File: config.mk
export PLATFORM = asap7
export DESIGN_NAME = float_multiply_seq_32bit
export DESIGN_NICKNAME = d
export VERILOG_FILES = /design/src/rtl/float_multiply_seq_32bit.sv
export SDC_FILE = /design/constraint.sdc
export NUM_CORES = 1
export LEC_CHECK = 0
export CELL_PAD_IN_SITES_DETAIL_PLACEMENT = 0
export CELL_PAD_IN_SITES_GLOBAL_PLACEMENT = 2
export CORE_MARGIN = 2
export CORE_UTILIZATION = 46
export CORNER = BC
export CTS_BUF_LIST = BUFx8_ASAP7_75t_R
export DETAILED_ROUTE_END_ITERATION = 7
export DONT_BUFFER_PORTS = 1
export HOLD_SLACK_MARGIN = 6.0
export PLACE_DENSITY_LB_ADDON = 0.1
export SLEW_MARGIN = 20
export SYNTH_ARGS = -nofsm -noshare
export SYNTH_HDL_FRONTEND = slang
export SYNTH_SLANG_ARGS = --single-unit
File: constraint.sdc
# times in ps, capacitances in fF
create_clock -name clk -period 1120 [get_ports clk]
set_input_delay 224 -clock clk [delete_from_list [all_inputs] [get_ports clk]]
set_output_delay 224 -clock clk [all_outputs]
set_load 1 [all_outputs]
File: src/rtl/float_multiply_seq_32bit.sv
// Purpose     : sequential IEEE-754 single-precision multiplier, shift-add mantissa, truncating.
// Latency     : done pulses in the cycle after the 25th edge following the accepting edge; 26-cycle throughput.
// Backpressure: none; start is taken only in IDLE, and start while busy is ignored.
//
// Ports:
//   clk, rst             rising-edge clock, synchronous active-high reset
//   start                request, sampled only when idle
//   multiplicand         operand A, captured on the accepted start
//   multiplier           operand B, captured on the accepted start
//   product              result, held until the next result is written
//   busy                 high from the accepted start until done
//   done                 one-cycle pulse, product valid in the same cycle
//
// Optional feature: define SPECIAL_CASE_EN for inf/NaN/zero handling and exponent
// overflow/underflow clamping. Without it, the exponent wraps modulo 256 and the
// hidden bit is always 1.
module float_multiply_seq_32bit #(
  parameter int MANT_W = 24,
  parameter int EXP_W  = 8,
  parameter int BIAS   = 127
) (
  input  logic        clk,
  input  logic        rst,
  input  logic        start,
  input  logic [31:0] multiplicand,
  input  logic [31:0] multiplier,
  output logic [31:0] product,
  output logic        busy,
  output logic        done
);

  localparam int ACC_W  = 2 * MANT_W;
  localparam int FRAC_W = MANT_W - 1;
  localparam int CNT_W  = $clog2(MANT_W);
  // Two guard bits so the biased sum can be negative or exceed the field range.
  localparam int XW     = EXP_W + 2;

  typedef enum logic [1:0] {
    IDLE = 2'd0,
    MUL  = 2'd1,
    NORM = 2'd2
  } state_t;

  state_t             state;
  logic [CNT_W-1:0]   cnt;
  logic [ACC_W-1:0]   acc;
  logic [MANT_W-1:0]  mant_a;
  logic [MANT_W-1:0]  mant_b;
  logic               sign;
  logic [XW-1:0]      exp_sum;

  // Operand fields as presented on the inputs (used only on the accepting edge).
  logic [EXP_W-1:0]   a_exp, b_exp;
  logic [FRAC_W-1:0]  a_frac, b_frac;
  logic [XW-1:0]      exp_sum_nxt;

  assign a_exp  = multiplicand[30 -: EXP_W];
  assign b_exp  = multiplier[30 -: EXP_W];
  assign a_frac = multiplicand[FRAC_W-1:0];
  assign b_frac = multiplier[FRAC_W-1:0];
  assign exp_sum_nxt = {2'b00, a_exp} + {2'b00, b_exp} - XW'(BIAS);

  // Normalisation of the finished accumulator.
  logic               norm_hi;
  logic [FRAC_W-1:0]  frac_fin;
  logic [XW-1:0]      exp_fin;
  logic [31:0]        result_nxt;

  assign norm_hi  = acc[ACC_W-1];
  assign frac_fin = norm_hi ? acc[ACC_W-2 -: FRAC_W] : acc[ACC_W-3 -: FRAC_W];
  assign exp_fin  = exp_sum + XW'(norm_hi);

`ifdef SPECIAL_CASE_EN
  // Operand class is resolved at capture time so NORM only has to select.
  typedef enum logic [1:0] {
    CLS_NONE = 2'd0,
    CLS_ZERO = 2'd1,
    CLS_INF  = 2'd2,
    CLS_NAN  = 2'd3
  } cls_t;

  cls_t cls;
  cls_t cls_nxt;
  logic a_max, b_max, a_zero, b_zero;

  assign a_max  = (a_exp == '1);
  assign b_max  = (b_exp == '1);
  assign a_zero = (a_exp == '0);
  assign b_zero = (b_exp == '0);

  always_comb begin
    cls_nxt = CLS_NONE;
    if (a_max || b_max) begin
      // inf x 0 and any NaN input give the canonical quiet NaN.
      if ((a_max && ((a_frac != '0) || b_zero)) || (b_max && ((b_frac != '0) || a_zero)))
        cls_nxt = CLS_NAN;
      else
        cls_nxt = CLS_INF;
    end else if (a_zero || b_zero) begin
      cls_nxt = CLS_ZERO;
    end
  end

  logic unused_bits;
  assign unused_bits = ^acc[ACC_W-MANT_W-2:0];

  always_comb begin
    result_nxt = {sign, exp_fin[EXP_W-1:0], frac_fin};
    case (cls)
      CLS_NAN:  result_nxt = 32'h7FC0_0000;
      CLS_INF:  result_nxt = {sign, {EXP_W{1'b1}}, {FRAC_W{1'b0}}};
      CLS_ZERO: result_nxt = {sign, 31'h0};
      default: begin
        if ($signed(exp_fin) >= $signed(XW'(255)))
          result_nxt = {sign, {EXP_W{1'b1}}, {FRAC_W{1'b0}}};
        else if ($signed(exp_fin) <= $signed(XW'(0)))
          result_nxt = {sign, 31'h0};
      end
    endcase
  end
`else
  // Low product bits are discarded by truncation; the exponent guard bits are
  // dropped because the exponent deliberately wraps.
  logic unused_bits;
  assign unused_bits = ^{acc[ACC_W-MANT_W-2:0], exp_fin[XW-1:EXP_W]};

  always_comb begin
    result_nxt = {sign, exp_fin[EXP_W-1:0], frac_fin};
  end
`endif

  always_ff @(posedge clk) begin
    if (rst) begin
      state   <= IDLE;
      product <= '0;
      busy    <= 1'b0;
      done    <= 1'b0;
      cnt     <= '0;
      acc     <= '0;
      mant_a  <= '0;
      mant_b  <= '0;
      sign    <= 1'b0;
      exp_sum <= '0;
`ifdef SPECIAL_CASE_EN
      cls     <= CLS_NONE;
`endif
    end else begin
      done <= 1'b0;
      case (state)
        IDLE: begin
          if (start) begin
            mant_a  <= {1'b1, a_frac};
            mant_b  <= {1'b1, b_frac};
            sign    <= multiplicand[31] ^ multiplier[31];
            exp_sum <= exp_sum_nxt;
            acc     <= '0;
            cnt     <= '0;
            busy    <= 1'b1;
`ifdef SPECIAL_CASE_EN
            cls     <= cls_nxt;
`endif
            state   <= MUL;
          end
        end
        MUL: begin
          // One partial product per clock, LSB of the multiplier first.
          if (mant_b[cnt])
            acc <= acc + (ACC_W'(mant_a) << cnt);
          cnt <= cnt + 1'b1;
          if (cnt == CNT_W'(MANT_W - 1))
            state <= NORM;
        end
        NORM: begin
          product <= result_nxt;
          done    <= 1'b1;
          busy    <= 1'b0;
          state   <= IDLE;
        end
        default: state <= IDLE;
      endcase
    end
  end

endmodule
-- After elaboration in Yosys (flattened, before gate mapping)
Cells that the tools add are included.
Widths: inputs -> output; s select.
- register bits after elaboration: 146
- output and inout port bits: 34
- word-level logic and storage cells: 46
- add/subtract/negate cells: 5
- order comparisons: 1
- equal/unequal tests: 6
- shift operators: 1
- muxes and demuxes: 14
- bitwise operators: 1
- reduce and logical (&&, ||, !) cells: 8
- operator list (kind ; count):
    $mux 48 ; 2
    $pmux 48 s2 ; 1
    $add 48x48->48 ; 1
    $shl 24x5->48 ; 1
    $mux 23 ; 1
    $pmux 5 s2 ; 1
    $add 8x1->8 ; 1
    $add 8x8->8 ; 1
    $reduce_and 2->1 ; 4
    $sub 8x7->8 const B ; 1
    $lt 5x6->1 const B ; 1
    $ne 2x2->1 const B ; 3
    $add 5x1->5 const B ; 1
    $bmux 1 s5 ; 1
    $eq 5x5->1 const B ; 1
    $mux 5 ; 1
    $mux 2 ; 2
    $pmux 2 s2 ; 1
    $reduce_bool 2->1 ; 2
    $mux 1 ; 3
    $reduce_and 3->1 ; 1
    $eq 2x1->1 const B ; 1
    $eq 2x2->1 const B ; 1
    $logic_not 2->1 ; 1
    2 further kinds ; 2

-- Longest topological paths before layout
- depth after elaboration: 4
- gate-level depth with buffers: 18
- gate-level depth less buffers: 13

-- Least setup slack after synthesis
No wires, ideal clock.
- path type: input -> register
- from: input multiplier[24]
- to: register exp_sum[7]
- library setup time: 10.1 ps
- arrival: 437.1 ps
- required time: 1109.9 ps
- setup slack: 672.8 ps
- stages: 12
- path buffers: 0
- cell sequence: XOR2x2 -> NAND2x1 -> NAND2x1 -> MAJx2 -> AND2x2 -> FAx1 -> INVx1 -> FAx1 -> FAx1 -> XNOR2x2 -> XNOR2x2 -> OA211x2
- longest elaborated chain between the ends: 2
- RTL lines (element ; RTL line ; RTL):
    from (decl) ; 26 ; input logic [31:0] multiplier,
    $add 8x8->8 ; 61 ; assign exp_sum_nxt = {2'b00, a_exp} + {2'b00, b_exp} - XW'(BIAS);
    $sub 8x7->8 ; 61 ;
    to (signal assigned) ; 155 ; exp_sum <= exp_sum_nxt;
    to (decl) ; 50 ; logic [XW-1:0] exp_sum;
Every way passes these cells.
A chain may end at the register's enable or synchronous reset.

-- Worst setup path after layout
- from: register cnt[1]
- to: register acc[46]
- longest elaborated chain between the ends: 4
- elaborated cells between the ends (all ways): 8
- classes of those cells: 1 x add/sub; 1 x eq/ne; 1 x shift; 4 x mux; 1 x reduce/logical
- RTL lines (element ; RTL line ; RTL):
    from (decl) ; 45 ; logic [CNT_W-1:0] cnt;
    from (signal assigned) ; 169 ; cnt <= cnt + 1'b1;
    $shl 24x5->48 / $bmux 1 s5 (equally long branches) ; 168, 167 ;
    $add 48x48->48 / $mux 1 (equally long branches) ; 168, 167 ;
    $mux 48 / $ne 2x2->1 (equally long branches) ; - ;
    $pmux 48 s2 / $reduce_and 3->1 (equally long branches) ; - ;
    to (signal assigned) ; 168 ; acc <= acc + (ACC_W'(mant_a) << cnt);
    to (decl) ; 46 ; logic [ACC_W-1:0] acc;
Several ways; a longest one is shown, not always the timed one. The select of a mux whose other input is x is not followed.

==> qor.yml <==
cts_buffers: 17
die_w_um: 25.3
grt_remaining_overflow: 0
ir_worst_vdd_mv: 1.08
design_area_um2: 211
ys_types: 50
dieArea_um2: 640
rsz0062_at_grt: "false"
postCtsSetupBuffers: 0
drv_slew: 0
grt_max_degree: 89
wire_per_inst_um: 3.30
area_delta_synth_final_pct: 1.01
crit_fanout: 65
setup_viol: 0
yosys_warnings: 1
ys.flop_type: "DFFHQNx1"
place_area_um2: 205
preCtsSetupSlack_ps: 585
yosys-top-cells-area: "DFFHQNx1 (20%), OA211x2 (8.1%), NAND2x1 (6.9%)"
antenna_left: 0
cts_sinks: 145
worstPathRequired_ps: 1165
cts_tree: "done"
htree_levels: 4
synth_cells: 1763
hp-class: "reg2reg"
port_buffers: 0
synth_area_per_cell_um2: 0.118
synth_area_um2: 209
first_iter_violations: 560
vias_per_cell: 9.32
antennaDiodeCount: 0
p_per_area_nw_per_um2: 2540
finalPower_mw: 0.536
die_y_um: 25.3
grt_pass1_vias: 14200
leakage_nw: 147
start_kind: "flip-flop"
grt_use_total: 0.109
vias: 17200
critPathArrivalTime_ps: 598
cp-end-kind: "flip-flop"
drc: 0
synthTopCellsByCount: "NAND2x1 (164), DFFHQNx1 (145), INVx1 (145)"
fmax_ghz: 1.81
ys_seq_area_frac: 0.203
clk_latency_ps: 55
postSynth.asyncResetShare: 0
final.setup.tns_ps: 0
slew_headroom: 0.209
finalWirelength_mm: 6.08
synth_largest_area_cell: "DFFHQNx1"
clk_pin_slew_worst_paths_ps: 15
start_util: 0.467
fin_nets: 1743
critPathKind: "reg2reg"
status: "finished clean"
grt_pass1_wl_mm: 8.70
holdWs_ps: 33.7
post-route-period-util: 0.494
maxCapViolCount: 0
tightest_slew_ps: 253
fin_crit_ps: 553
fin_skew_ps: 6.12
design.core.area_um2: 447
gp_congestion: 0.621
ctsHoldBuffers: 0
pin_count: 101
cts_resized: 0
synth_seq_cells: 145
std_cell_rows: 78
synth_most_common_cell: "NAND2x1"
setup_ws_ps: 567
clockBufferDepth: 2
drive_gt1_frac: 0.342
cts_root_buffer: "BUFx8"
finalHoldViolCount: 0
synth_top_cell_area_share: 0.203
firstDrtPassIters: 4
dp_hpwl_mm: 4.60
syn_nets: 1834
==> state kept, by name, summed over array words and instances (netlist names), 2 cells and up <==
signal   count
product     32
acc         48
mant_a      24
cnt          5
mant_b      23
exp_sum      8
state        2
==> critical path, stage by stage, from the launching register on <==
cell,delay [ps]
DFFHQNx2,88
BUFx3,66
AND2x2,36
AO211x2,24
NAND3x1,29
AO32x1,36
OA211x2,31
XNOR2x2,33
AND4x1,24
AND3x1,18
AO32x1,23
OR5x1,42
NAND2x1,16
AND5x1,31
OR4x2,15
==> logic make-up after synthesis <==
family | synth area share
flip-flops | 0.203
XOR/XNOR | 0.0586
AO/OA/AOI/OAI | 0.337
adder cells (fa/ha/maj) | 0.0203
buffers and inverters | 0.0762
AND/OR/NAND/NOR | 0.305
==> worst paths after layout <==
check	to	slack, ps	depth (start not counted)	startpoint
worst max register to register	acc[46]	567	14	cnt[1]
worst max-delay path	acc[46]	567	14	cnt[1]
worst min-delay path	product[31]	34	1	sign
worst min register to register	product[31]	34	1	sign
==> where the power goes <==
part           switching [mW]  internal, mW
logic                  0.0775        0.0647
registers             0.00872         0.205
clock network          0.0996        0.0808
total                   0.186         0.350
==> through the flow <==
stage,instances,util
3_5_place_dp,1809,0.458
5_1_grt,1841,0.471
4_1_cts,1841,0.471
2_1_floorplan,1763,-
6_report,1841,0.471
3_3_place_gp,1809,0.458
==> metal layers <==
layer	wire (µm)	track usage
M5	166	0.0251
M2	2560	0.273
M6	0	0
M3	2730	0.200
M4	631	0.0362
M7	0	0
==> placed cells by master (no fill, tap or decap), types with 50 or more instances in the layout <==
master | Yosys | routed
AND2x2 | 100 | 100
OA21x2 | 72 | 72
AO21x1 | 98 | 98
NAND2x1 | 164 | 164
AO32x1 | 50 | 50
OR3x1 | 132 | 132
AND3x1 | 91 | 91
XNOR2x2 | 50 | 50
INVx1 | 145 | 144
DFFHQNx1 | 145 | 143
OA211x2 | 144 | 144
==> layout make-up <==
cell class	instances	area, µm²
Multi-Input combinational cell	1351	150
Clock buffer	17	2.97
Sequential cell	145	42.3
Inverter	147	6.47
Fill cell	2395	236
Tap cell	156	4.55
Timing Repair Buffer	10	0.875
Clock inverter	15	3.11
(Power assumes the default switching activity.)
